`config.mk`:
```
export PLATFORM = asap7
export DESIGN_NAME = uart_rx
export DESIGN_NICKNAME = d
export VERILOG_FILES = /design/src/rtl/uart_rx.sv
export SDC_FILE = /design/constraint.sdc
export NUM_CORES = 1
export LEC_CHECK = 0
export BUFFER_PORTS_ARGS = -buffer_cell BUFx2_ASAP7_75t_R
export CORE_MARGIN = 1
export CORE_UTILIZATION = 25
export CORNER = BC
export CTS_BUF_LIST = BUFx16f_ASAP7_75t_R
export DETAILED_ROUTE_END_ITERATION = 12
export PLACE_DENSITY = 0.46
export SLEW_MARGIN = 20
export SYNTH_ARGS = -nofsm -noshare
export SYNTH_HDL_FRONTEND = slang
export SYNTH_SLANG_ARGS = --single-unit
```
`constraint.sdc`:
```
# times in ps, capacitances in fF
create_clock -name i_clock -period 440 [get_ports i_clock]
set_input_delay 0 -clock i_clock [delete_from_list [all_inputs] [get_ports i_clock]]
set_output_delay 0 -clock i_clock [all_outputs]
set_load 0.5 [all_outputs]
```
`src/rtl/uart_rx.sv`:
```
// rtl/uart_rx.sv - 8N1 UART receiver with 2-flop synchroniser, start-glitch rejection and mid-bit sampling
module uart_rx #(
  parameter int CLOCKS_PER_BIT = 10
) (
  input  logic       i_clock,
  input  logic       i_reset,
  input  logic       i_rxSerial,
  output logic [7:0] o_rxData,
  output logic       o_rxValid,
  output logic       o_rxBusy,
  output logic       o_frameError
);

  localparam logic [2:0] IDLE     = 3'd0;
  localparam logic [2:0] STARTBIT = 3'd1;
  localparam logic [2:0] DATABITS = 3'd2;
  localparam logic [2:0] STOPBIT  = 3'd3;
  localparam logic [2:0] WAITIDLE = 3'd4;

  localparam logic [15:0] BIT_LAST = 16'(CLOCKS_PER_BIT);
  localparam logic [15:0] HALF     = 16'(CLOCKS_PER_BIT / 2);

  logic       rSync1;
  logic       rSync2;
  logic [2:0] state;
  logic [15:0] clockCount;
  logic [2:0] bitIndex;
  logic [7:0] shiftReg;

  // Reset both flops high so a reset can never look like a start bit.
  always_ff @(posedge i_clock) begin
    if (i_reset) begin
      rSync1 <= 1'b1;
      rSync2 <= 1'b1;
    end else begin
      rSync1 <= i_rxSerial;
      rSync2 <= rSync1;
    end
  end

  always_ff @(posedge i_clock) begin
    if (i_reset) begin
      state        <= IDLE;
      clockCount   <= 16'd0;
      bitIndex     <= 3'd0;
      shiftReg     <= 8'd0;
      o_rxData     <= 8'd0;
      o_rxValid    <= 1'b0;
      o_frameError <= 1'b0;
    end else begin
      o_rxValid    <= 1'b0;
      o_frameError <= 1'b0;
      case (state)
        IDLE: begin
          clockCount <= 16'd0;
          bitIndex   <= 3'd0;
          if (!rSync2) begin
            state <= STARTBIT;
          end
        end

        // Re-check the line half a bit in; restarting the counter here aligns later samples to mid-bit.
        STARTBIT: begin
          if (clockCount == HALF) begin
            clockCount <= 16'd0;
            state      <= rSync2 ? IDLE : DATABITS;
          end else begin
            clockCount <= clockCount + 16'd1;
          end
        end

        DATABITS: begin
          if (clockCount == BIT_LAST) begin
            clockCount         <= 16'd0;
            shiftReg[bitIndex] <= rSync2;
            if (bitIndex == 3'd7) begin
              bitIndex <= 3'd0;
              state    <= STOPBIT;
            end else begin
              bitIndex <= bitIndex + 3'd1;
            end
          end else begin
            clockCount <= clockCount + 16'd1;
          end
        end

        // Completing at the stop-bit mid-point leaves half a bit of slack for a back-to-back start bit.
        STOPBIT: begin
          if (clockCount == BIT_LAST) begin
            clockCount <= 16'd0;
            if (rSync2) begin
              o_rxData  <= shiftReg;
              o_rxValid <= 1'b1;
              state     <= IDLE;
            end else begin
              o_frameError <= 1'b1;
              state        <= WAITIDLE;
            end
          end else begin
            clockCount <= clockCount + 16'd1;
          end
        end

        // A held-low line (break) must return high before another start bit is accepted.
        WAITIDLE: begin
          clockCount <= 16'd0;
          if (rSync2) begin
            state <= IDLE;
          end
        end

        default: begin
          state      <= IDLE;
          clockCount <= 16'd0;
          bitIndex   <= 3'd0;
        end
      endcase
    end
  end

  assign o_rxBusy = (state != IDLE);

endmodule
```
`asap7_excerpts/config.mk`:
```
# From asap7/config.mk (excerpt)
# The design's config.mk overrides what is set with ?=.
export DONT_USE_CELLS          = *x1p*_ASAP7* *xp*_ASAP7*
export DONT_USE_CELLS          += SDF* ICG*
export MIN_ROUTING_LAYER       ?= M2
export MIN_CLK_ROUTING_LAYER   ?= M4
export MAX_ROUTING_LAYER       ?= M7
```
`asap7_excerpts/tech.lef`:
```
# From asap7/lef/asap7_tech_1x_201209.lef (excerpt)
LAYER M1
  TYPE ROUTING ;
  DIRECTION VERTICAL ;
  PITCH 0.036 ;
  WIDTH 0.018 ;
END M1
LAYER M2
  TYPE ROUTING ;
  DIRECTION HORIZONTAL ;
  WIDTH 0.018 ;
  PITCH 0.045 0.036 ;
END M2
LAYER M3
  TYPE ROUTING ;
  DIRECTION VERTICAL ;
  PITCH 0.036 ;
  WIDTH 0.018 ;
END M3
LAYER M4
  TYPE ROUTING ;
  DIRECTION HORIZONTAL ;
  PITCH 0.048 ;
  WIDTH 0.024 ;
END M4
LAYER M5
  TYPE ROUTING ;
  DIRECTION VERTICAL ;
  PITCH 0.048 ;
  WIDTH 0.024 ;
END M5
LAYER M6
  TYPE ROUTING ;
  DIRECTION HORIZONTAL ;
  PITCH 0.064 ;
  WIDTH 0.032 ;
END M6
LAYER M7
  TYPE ROUTING ;
  DIRECTION VERTICAL ;
  PITCH 0.064 ;
  WIDTH 0.032 ;
  TYPE ROUTING ;
  DIRECTION VERTICAL ;
END M7
# From asap7/lef/asap7sc7p5t_28_R_1x_220121a.lef (excerpt)
SITE asap7sc7p5t
  CLASS CORE ;
  SIZE 0.054 BY 0.270 ;
END asap7sc7p5t
```
`asap7_excerpts/setRC.tcl`:
```
# From asap7/setRC.tcl (excerpt)
# kohm/um and fF/um, for estimates until the routed wires are extracted.
set_layer_rc -layer M2 -resistance 4.62311E-02 -capacitance 1.84542E-01
set_layer_rc -layer M3 -resistance 3.63251E-02 -capacitance 1.53955E-01
set_layer_rc -layer M4 -resistance 2.03083E-02 -capacitance 1.89434E-01
set_layer_rc -layer M5 -resistance 1.93005E-02 -capacitance 1.71593E-01
set_layer_rc -layer M6 -resistance 1.18619E-02 -capacitance 1.76146E-01
set_layer_rc -layer M7 -resistance 1.25311E-02 -capacitance 1.47030E-01
set_wire_rc -signal -resistance 3.23151E-02 -capacitance 1.73323E-01
set_wire_rc -clock -resistance 5.13971E-02 -capacitance 1.44549E-01
```
`asap7_excerpts/cells.lib`:
```
/* An excerpt, not the whole library; the values are those that the flow read. Cells: for some kinds
   of gate, the type with the most total area after synthesis of the first run. It also covers part
   of the worst setup path after layout of the first run. Delay tables are given for some arcs of
   that path, cut to the rows and columns near its slews and loads. Units and nominal conditions,
   the same in each file, are given once. Other cells, attributes and tables are omitted. */
/* asap7/lib/NLDM/asap7sc7p5t_SIMPLE_RVT_FF_nldm_211120.lib.gz */
library (asap7sc7p5t_SIMPLE_RVT_FF_nldm_250407) {
  delay_model : table_lookup;
  capacitive_load_unit (1,ff);
  leakage_power_unit : "1pW";
  time_unit : "1ps";
  voltage_unit : "1V";
  input_threshold_pct_fall : 50;
  input_threshold_pct_rise : 50;
  nom_temperature : 0;
  nom_voltage : 0.77;
  output_threshold_pct_fall : 50;
  output_threshold_pct_rise : 50;
  slew_lower_threshold_pct_fall : 10;
  slew_lower_threshold_pct_rise : 10;
  slew_upper_threshold_pct_fall : 90;
  slew_upper_threshold_pct_rise : 90;
  operating_conditions (FF_0.77_0) {
    process : 1;
    temperature : 0;
    voltage : 0.77;
  }
  lu_table_template (delay_template_7x7) {
    variable_1 : input_net_transition;
    variable_2 : total_output_net_capacitance;
  }
  cell (AND2x4_ASAP7_75t_R) {
    area : 0.1458;
    pin (Y) {
      direction : output;
      function : "(A * B)";
      timing () {
        related_pin : "B";
        timing_sense : positive_unate;
        timing_type : combinational;
        cell_rise (delay_template_7x7) {
          index_1 ("5, 10");
          index_2 ("2.88, 5.76");
          values ( \
            "14.0492, 16.5452", \
            "15.5063, 17.9984" \
          );
        }
      }
    }
    pin (A) {
      direction : input;
      capacitance : 1.12829;
    }
    pin (B) {
      direction : input;
      capacitance : 1.0873;
    }
  }
  cell (AND3x1_ASAP7_75t_R) {
    area : 0.08748;
    cell_leakage_power : 64.4823;
    leakage_power () {
      value : 64.4823;
    }
    pin (Y) {
      direction : output;
      function : "(A * B * C)";
    }
    pin (A) {
      direction : input;
      capacitance : 0.653322;
    }
    pin (B) {
      direction : input;
      capacitance : 0.612447;
    }
    pin (C) {
      direction : input;
      capacitance : 0.645417;
    }
  }
  cell (NAND2x1_ASAP7_75t_R) {
    area : 0.08748;
    cell_leakage_power : 73.0228;
    leakage_power () {
      value : 73.0228;
    }
    pin (Y) {
      direction : output;
      function : "(!A) + (!B)";
    }
    pin (A) {
      direction : input;
      capacitance : 1.07898;
    }
    pin (B) {
      direction : input;
      capacitance : 1.08055;
    }
  }
  cell (OR5x1_ASAP7_75t_R) {
    area : 0.11664;
    pin (Y) {
      direction : output;
      function : "(A) + (B) + (C) + (D) + (E)";
      timing () {
        related_pin : "C";
        timing_sense : positive_unate;
        timing_type : combinational;
        cell_fall (delay_template_7x7) {
          index_1 ("40, 80");
          index_2 ("2.88, 5.76");
          values ( \
            "44.1566, 52.6885", \
            "49.3429, 58.0988" \
          );
        }
      }
      timing () {
        related_pin : "D";
        timing_sense : positive_unate;
        timing_type : combinational;
        cell_fall (delay_template_7x7) {
          index_1 ("20, 40");
          index_2 ("1.44, 2.88, 5.76");
          values ( \
            "36.7786, 41.9195, 50.4247", \
            "39.5975, 44.7668, 53.2798" \
          );
        }
      }
      timing () {
        related_pin : "E";
        timing_sense : positive_unate;
        timing_type : combinational;
        cell_fall (delay_template_7x7) {
          index_1 ("10, 20, 40");
          index_2 ("1.44, 2.88");
          values ( \
            "35.5111, 40.6736", \
            "36.968, 42.1233", \
            "39.3605, 44.5211" \
          );
        }
      }
    }
    pin (A) {
      direction : input;
      capacitance : 0.56734;
    }
    pin (B) {
      direction : input;
      capacitance : 0.522478;
    }
    pin (C) {
      direction : input;
      capacitance : 0.520474;
    }
    pin (D) {
      direction : input;
      capacitance : 0.52088;
    }
    pin (E) {
      direction : input;
      capacitance : 0.561649;
    }
  }
  cell (XOR2x2_ASAP7_75t_R) {
    area : 0.16038;
    pin (Y) {
      direction : output;
      function : "(A * !B) + (!A * B)";
      timing () {
        related_pin : "B";
        timing_sense : non_unate;
        timing_type : combinational;
        cell_rise (delay_template_7x7) {
          index_1 ("10, 20");
          index_2 ("1.44, 2.88");
          values ( \
            "25.3921, 28.0178", \
            "28.3523, 30.9757" \
          );
        }
      }
    }
    pin (A) {
      direction : input;
      capacitance : 0.995826;
    }
    pin (B) {
      direction : input;
      capacitance : 1.08174;
    }
  }
}
/* asap7/lib/NLDM/asap7sc7p5t_SEQ_RVT_FF_nldm_220123.lib */
library (asap7sc7p5t_SEQ_RVT_FF_nldm_220123) {
  lu_table_template (delay_template_7x7) {
    variable_1 : input_net_transition;
    variable_2 : total_output_net_capacitance;
  }
  cell (DFFHQNx1_ASAP7_75t_R) {
    area : 0.2916;
    leakage_power () {
      value : 150.698;
    }
    pin (QN) {
      direction : output;
      function : "IQN";
      timing () {
        related_pin : "CLK";
        timing_sense : non_unate;
        timing_type : rising_edge;
        cell_fall (delay_template_7x7) {
          index_1 ("5, 10");
          index_2 ("2.88, 5.76, 11.52, 23.04");
          values ( \
            "41.5655, 50.4255, 65.2031, 92.4605", \
            "43.095, 51.954, 66.7169, 93.9906" \
          );
        }
      }
    }
    pin (CLK) {
      direction : input;
      capacitance : 0.52201;
    }
    pin (D) {
      direction : input;
      capacitance : 0.62135;
    }
    ff (IQN,IQNN) {
      clocked_on : "CLK";
      next_state : "!D";
    }
  }
}
```
=== Cells and area after synthesis of the first run, for the excerpt's cell types ===
{| class="wikitable"
|+ Cells by type
! cell !! count !! area (um^2)
|-
| DFFHQNx1 || 42 || 12.247
|-
| AND3x1 || 27 || 2.362
|-
| NAND2x1 || 24 || 2.100
|-
| XOR2x2 || 4 || 0.642
|-
| OR5x1 || 3 || 0.350
|-
| AND2x4 || 1 || 0.146
|-
| other types (20) || 111 || 10.906
|-
| total || 212 || 28.752
|}

=== Cell delays on the worst setup path of the routed design of the first run ===
Extracted parasitics: loads include the wires, and delays are computed at the effective capacitance, not at the whole load.

* Path type: register to register
* Clock arrival at the launching flip-flop: 32.1 ps

{| class="wikitable"
|+ Arcs
! cell !! timing arc !! transitions !! wire delay to the input (ps) !! input transition (ps) !! fanout !! load capacitance (fF) !! arc delay (ps)
|-
| DFFHQNx1 || CLK -> QN || rise -> fall || 0.0 || 9.8 || 7 || 6.50 || 53.5
|-
| OR5x1 || C -> Y || fall -> fall || 0.5 || 43.2 || 6 || 4.61 || 49.4
|-
| OR5x1 || D -> Y || fall -> fall || 0.6 || 33.2 || 6 || 5.23 || 50.5
|-
| OR5x1 || E -> Y || fall -> fall || 0.6 || 35.8 || 2 || 1.80 || 40.1
|-
| XOR2x2 || B -> Y || fall -> rise || 0.1 || 17.7 || 1 || 1.11 || 27.1
|-
| AND2x4 || B -> Y || rise -> rise || 0.1 || 8.0 || 1 || 0.65 || 13.0
|}

* Arrival: 267.5 ps
* Data required time: 462.5 ps
* Path slack: 195.0 ps

==> reports/qor.yml, run 1 <==
setup_viol: 0
layout_setup_ws_ps: 195
core_area_um2: 113
grtUsagem4_pct: 1.32
ctsResizeCount: 0
place_ws_ps: 193
hold_depth: 3
rsz0062_at_grt: "no"
multiInputGateArea_um2: 15.0
cts_tree: "done"
io_buffers: 13
p_leak_uw: 0.0202
grtUsagem2_pct: 8.00
grt_pass1_wl_um: 752
drc: 0
final.setup.tns_ps: 0
htreeDepth: 2
wl_per_cell_um: 1.49
num-fill-cells: 495
drtPass1Iterations: 2
cts_sinks: 42
yosys.cell_types.count: 26
diodes: 0
worstPathRequired_ps: 463
gp_congestion: 0.540
worst-setup-path-type: "flip-flop to flip-flop"
yosys.area.top_type: "DFFHQNx1"
vias_per_cell: 5.91
drive_gt1_share_pct: 26.0
end_kind: "flip-flop"
skew_ps: 2.41
clkTransAtPathRegs_ps: 10
crit_chain: "OR5x1, OR5x1, OR5x1, XOR2x2, AND2x4"
syn_avg_cell_area_um2: 0.136
cp-start-kind: "flip-flop"
outcome: "completed"
numCtsBuffers: 5
rr_worst_depth: 5
rrSetupSlack_ps: 195
vdd_ir_drop_max_uv: 4720
relSlewSlack_pct: 75.1
die-area_um2: 162
worst_hold_path_type: "input pin to flip-flop"
swShare_pct: 26.8
yosysSeqAreaShare_pct: 42.6
use_m3_pct: 6.97
min_to: "state[0]"
crit_path_max_incr_delay_ps: 54
slew_violations: 0
root_buffer: "BUFx16f"
fin_crit_ps: 245
synth_seq_cells: 42
power.internal_uw: 291
start_util_pct: 25.5
final_cell_mix: "DFFHQNx1, AND3x1, NAND2x1"
syn_to_final_growth_pct: 15.7
r2r_start: "clockCount[0]"
drv_cap: 0
synth_area_leaders: "DFFHQNx1, AND3x1, NAND2x1"
clk_latency_ps: 32
die_w_um: 12.7
drtIter0Drc: 31
syn-num-nets: 215
power_density_mw_per_mm2: 12000
seqPwrFrac_pct: 41.5
fp.dieH_um: 12.7
overflow: 0
fin_crit_sh_pct: 55.7
holdCritStartpoint: "i_reset"
clock_path_buffers: 2
track_usage_pct: 3.49
syn_inst: 212
slowest_stage: "DFFHQNx1"
ys_warn_count: 1
grt_max_degree: 18
antenna_left: 0
rr_endpoint: "clockCount[15]"
worst_slew_pin_slew_ps: 79.7
p_sw_uw: 107
crit_top_cell: "OR5x1"
busiest_layer: "M2"
regArea_um2: 12.2
first_global_vias: 1691
synthesis.area_um2: 28.8
netlist.area_leader.share_pct: 42.6
max_freq_ghz: 4.08
dp_hpwl_um: 323
final_nets: 229
worstPathArrival_ps: 268
vias: 1804
hold_viol_final: 0
p_clk_share_pct: 42.2
pwr-share-comb_pct: 16.3
num_rows: 39
io_pins: 14
final_common_cell: "DFFHQNx1"
cp_max_fo: 7
totalWireLength_um: 453
==> power groups by stage <==
stage / clock, µW / sequential [µW] / combinational [µW]
5_1_grt: 174 / 166 / 68.5
3_3_place_gp: 0 / 169 / 65.0
4_1_cts: 170 / 165 / 65.3
3_5_place_dp: 0 / 169 / 64.6
2_1_floorplan: 0 / 158 / 72.1
6_report: 168 / 165 / 65.0
==> kinds of logic (layout without fill, tap and decap cells) <==
family	after synthesis	after routing	synth area share [%]
AO/OA/AOI/OAI	34	34	15.2
flip-flops	42	42	42.6
AND/OR/NAND/NOR	106	106	34.9
buffers and inverters	26	41	5.12
XOR/XNOR	4	4	2.23
==> per-layer routing <==
| metal | routed length, µm | part of all wire (%) | vias up |
|---|---|---|---|
| M7 | 0 | 0 | - |
| M3 | 213 | 47 | 55 |
| M4 | 22 | 4.9 | 10 |
| M5 | 6 | 1.3 | 0 |
| M1 | - | - | 773 |
| M6 | 0 | 0 | 0 |
| M2 | 210 | 46 | 966 |
==> synth_stat cells <==
library cell,instances
AND2x2,9
AND2x4,1
AND3x1,27
AND4x1,6
AND5x1,2
AND5x2,1
AO21x1,1
AO32x1,4
AOI211x1,8
AOI21x1,5
BUFx2,8
BUFx6f,1
DFFHQNx1,42
INVx1,17
NAND2x1,24
NAND3x1,2
NOR2x1,9
NOR3x1,1
OA211x2,9
OA21x2,3
OAI21x1,4
OR2x2,8
OR3x1,10
OR4x1,3
OR5x1,3
XOR2x2,4
==> worst max-delay path: cells and delay by family (launching register included) <==
kind	cells	cell delay [ps]
flops	1	54
simple gates	4	153
xor+xnor	1	27
==> per-stage QoR <==
step | area (µm²) | instances | util [%] | hold slack [ps] | power (µW)
global route | 33.3 | 305 | 29.6 | 7.17 | 408
CTS | 33.3 | 305 | 29.6 | 6.24 | 401
floorplan | 28.8 | 212 | - | 4.55 | 230
finish | 33.3 | 305 | 29.6 | 4.72 | 398
global placement | 31.2 | 294 | 27.8 | 16.2 | 234
detailed placement | 31.2 | 294 | 27.8 | 16.4 | 234
==> cell type report <==
class	instances	share of cell area [%]
Multi-Input combinational cell	144	45.2
Sequential cell	42	36.8
Tap cell	78	6.84
Clock buffer	5	4.82
Timing Repair Buffer	16	3.51
Inverter	17	2.23
Clock inverter	3	0.613
==> timing repair <==
item                                   4_1_cts  5_1_grt
hold buffers                                 3        0
endpoints found under the hold margin        6        0
setup buffers                                0        0
==> worst max-delay path by stage <==
stage | cells after the start | slack [ps] | start | to
finish | 5 | 195 | clockCount[0] | clockCount[15]
global route | 5 | 192 | clockCount[0] | clockCount[15]
CTS | 5 | 196 | clockCount[0] | clockCount[15]
global placement | 5 | 196 | clockCount[0] | clockCount[15]
floorplan | 5 | 204 | clockCount[1] | clockCount[15]
detailed placement | 5 | 193 | clockCount[0] | clockCount[15]
==> state kept, by name, indices dropped and copies added (netlist names) <==
register      count
bitIndex          3
shiftReg          8
clockCount       16
rSync2            1
o_frameError      1
o_rxValid         1
rSync1            1
o_rxData          8
state             3
Note: power is estimated with default switching activity, not from simulation.
==> run 2: changes to the inputs <==
--- a/config.mk
+++ b/config.mk
@@ -11,7 +11,7 @@
 export CORNER = BC
 export CTS_BUF_LIST = BUFx16f_ASAP7_75t_R
 export DETAILED_ROUTE_END_ITERATION = 12
-export PLACE_DENSITY = 0.46
+export PLACE_DENSITY = 0.47
 export SLEW_MARGIN = 20
 export SYNTH_ARGS = -nofsm -noshare
 export SYNTH_HDL_FRONTEND = slang
==> constraint.sdc (replaced) <==
# times in ps, capacitances in fF
create_clock -name i_clock -period 220 [get_ports i_clock]
set_input_delay 0 -clock i_clock [delete_from_list [all_inputs] [get_ports i_clock]]
set_output_delay 0 -clock i_clock [all_outputs]
set_load 0.5 [all_outputs]
==> reports/qor.yml, run 2 (synthesis gave the netlist of run 1 again) <==
htreeDepth: 2  # unchanged
dp_hpwl_um: 352  # +9.2%
diodes: 0  # unchanged
first_global_vias: 1769  # +4.6%
ctsResizeCount: 0  # unchanged
antenna_left: 0  # unchanged
startpoint: "clockCount[7]"
drv_cap: 0  # unchanged
io_buffers: 13  # unchanged
gp_congestion: 0.518  # -4.2%
relSlewSlack_pct: 81.1  # +6.0 points
vias_per_cell: 5.84  # -1.3%
clkTransAtPathRegs_ps: 10  # about the same
worstPathRequired_ps: 249  # -214 ps
overflow: 0  # unchanged
p_leak_uw: 0.0233  # +16%
hold_slack_ps: 10.2  # +5.50 ps
crit_path_max_incr_delay_ps: 52  # about the same
cts_tree: "done"
worstPathArrival_ps: 232  # -36 ps
fp.dieH_um: 12.7  # unchanged
totalWireLength_um: 478  # +5.5%
multiInputGateArea_um2: 15.0  # unchanged
cts_sinks: 42  # unchanged
layoutNonFillerInstCount: 328  # +7.5%
cp-start-kind: "flip-flop"
slew_violations: 0  # unchanged
outcome: "completed"
start_util_pct: 25.5  # unchanged
regArea_um2: 12.2  # unchanged
grt_pass1_wl_um: 810  # +7.7%
vdd_ir_drop_max_uv: 7370  # +56%
largestRegisters: "clockCount (16), o_rxData (8), shiftReg (8)"
final_cell_mix: "DFFHQNx1, AND3x1, NAND2x1"
io_pins: 14  # unchanged
final.setup.tns_ps: 0  # unchanged
num-fill-cells: 526  # +6.3%
skew_ps: 2.44  # +0.0294 ps
m2Wirelength_um: 208  # -0.95%
largest_register_ff_count: 16  # unchanged
setup_viol: 0  # unchanged
place_ws_ps: 12.8  # -180 ps
drtPass1Iterations: 2  # unchanged
worst_hold_path_type: "input pin to flip-flop"
r2r_start: "clockCount[7]"
num_rows: 39  # unchanged
wl_per_cell_um: 1.46  # -1.9%
finish.utilization_pct: 31.6  # +2.1 points
worst-setup-path-type: "flip-flop to flip-flop"
max_freq_ghz: 4.93  # +21%
crit_chain: "AND4x1, AND3x1, AND5x2, NAND2x1, OA211x2"
final_common_cell: "DFFHQNx1"
path_buf_inv: 0  # unchanged
place_inst: 315  # +7.1%
wl_m4_um: 30  # +36%
cp.depth: 5  # unchanged
syn_to_final_growth_pct: 23.8
path_delay_family: "simple AND/OR/NAND/NOR gates"
hold_viol_final: 0  # unchanged
worst_slew_pin_slew_ps: 60.4  # -19.4 ps
clock_path_buffers: 2  # unchanged
cp_max_fo: 17  # +10
drc: 0  # unchanged
wl_m3_um: 230  # +8.0%
rr_endpoint: "o_rxData[0]"
track_usage_pct: 3.80  # +0.30 points
rrSetupSlack_ps: 17  # -178 ps
drtIter0Drc: 53  # +71%
drive_gt1_share_pct: 32.8  # +6.8 points
end_kind: "flip-flop"
top_register: "clockCount"
root_buffer: "BUFx16f"
die_w_um: 12.7  # unchanged
fin_crit_ps: 203  # -42.1 ps
fin_crit_sh_pct: 92.2  # +37 points
core_area_um2: 113  # unchanged
vias: 1915  # +6.2%
crit_path_end: "o_rxData[0]"
rr_worst_depth: 5  # unchanged
die-area_um2: 162  # unchanged
final_nets: 252  # +10%
clk_latency_ps: 32  # about the same
grt_max_degree: 18  # unchanged
layout_setup_ws_ps: 17.1  # -178 ps
power_density_mw_per_mm2: 24600  # +110%
numCtsBuffers: 5  # unchanged
rsz0062_at_grt: "no"
slowest_stage: "AND5x2"
-- run 2: metal layers --
layer	up-vias	share of wire [%]	GRT usage, %
M1	818	-	-
M3	68	48	7.40
M6	0	0	0
M5	0	1.7	1.11
M7	-	0	0
M2	1014	44	8.70
M4	15	6.3	1.34
-- run 2: worst min path at each step --
stage                from     endpoint  slack [ps]  cells after the start
2_1_floorplan  i_rxSerial       rSync1           5                      1
4_1_cts           i_reset  bitIndex[1]          10                      4
6_report          i_reset  bitIndex[1]          10                      4
3_5_place_dp   i_rxSerial       rSync1          17                      2
5_1_grt           i_reset  bitIndex[1]          13                      4
3_3_place_gp   i_rxSerial       rSync1          16                      2
-- run 2: area by class of cell --
type                            instances  share of cell area, %
Clock buffer                            6                   5.41
Clock inverter                          2                  0.615
Inverter                               17                   2.09
Multi-Input combinational cell        144                   42.2
Sequential cell                        42                   34.4
Tap cell                               78                   6.39
Timing Repair Buffer                   39                   8.85
-- run 2: per-stage QoR --
| stage | power [µW] | instance area (µm²) |
|---|---|---|
| 4_1_cts | 881 | 35.6 |
| 3_5_place_dp | 489 | 33.1 |
| 2_1_floorplan | 460 | 28.8 |
| 3_3_place_gp | 491 | 33.1 |
| 6_report | 874 | 35.6 |
| 5_1_grt | 896 | 35.6 |
-- run 2: timing repair --
item	CTS	global route
setup buffers	0	0
hold endpoints to repair	3	0
hold buffers	5	0
-- run 2: tightest hold or removal path: cells and delay by family --
family / cells / cell delay (ps)
compound gates: 1 / 14
simple gates: 1 / 8
buf+inv: 2 / 29
-- run 2: where the power goes --
group / switching (µW) / leakage, µW / internal, µW
registers: 6.61 / 0.00686 / 305
logic: 89.2 / 0.0143 / 82.3
clock network: 135 / 0.00214 / 256
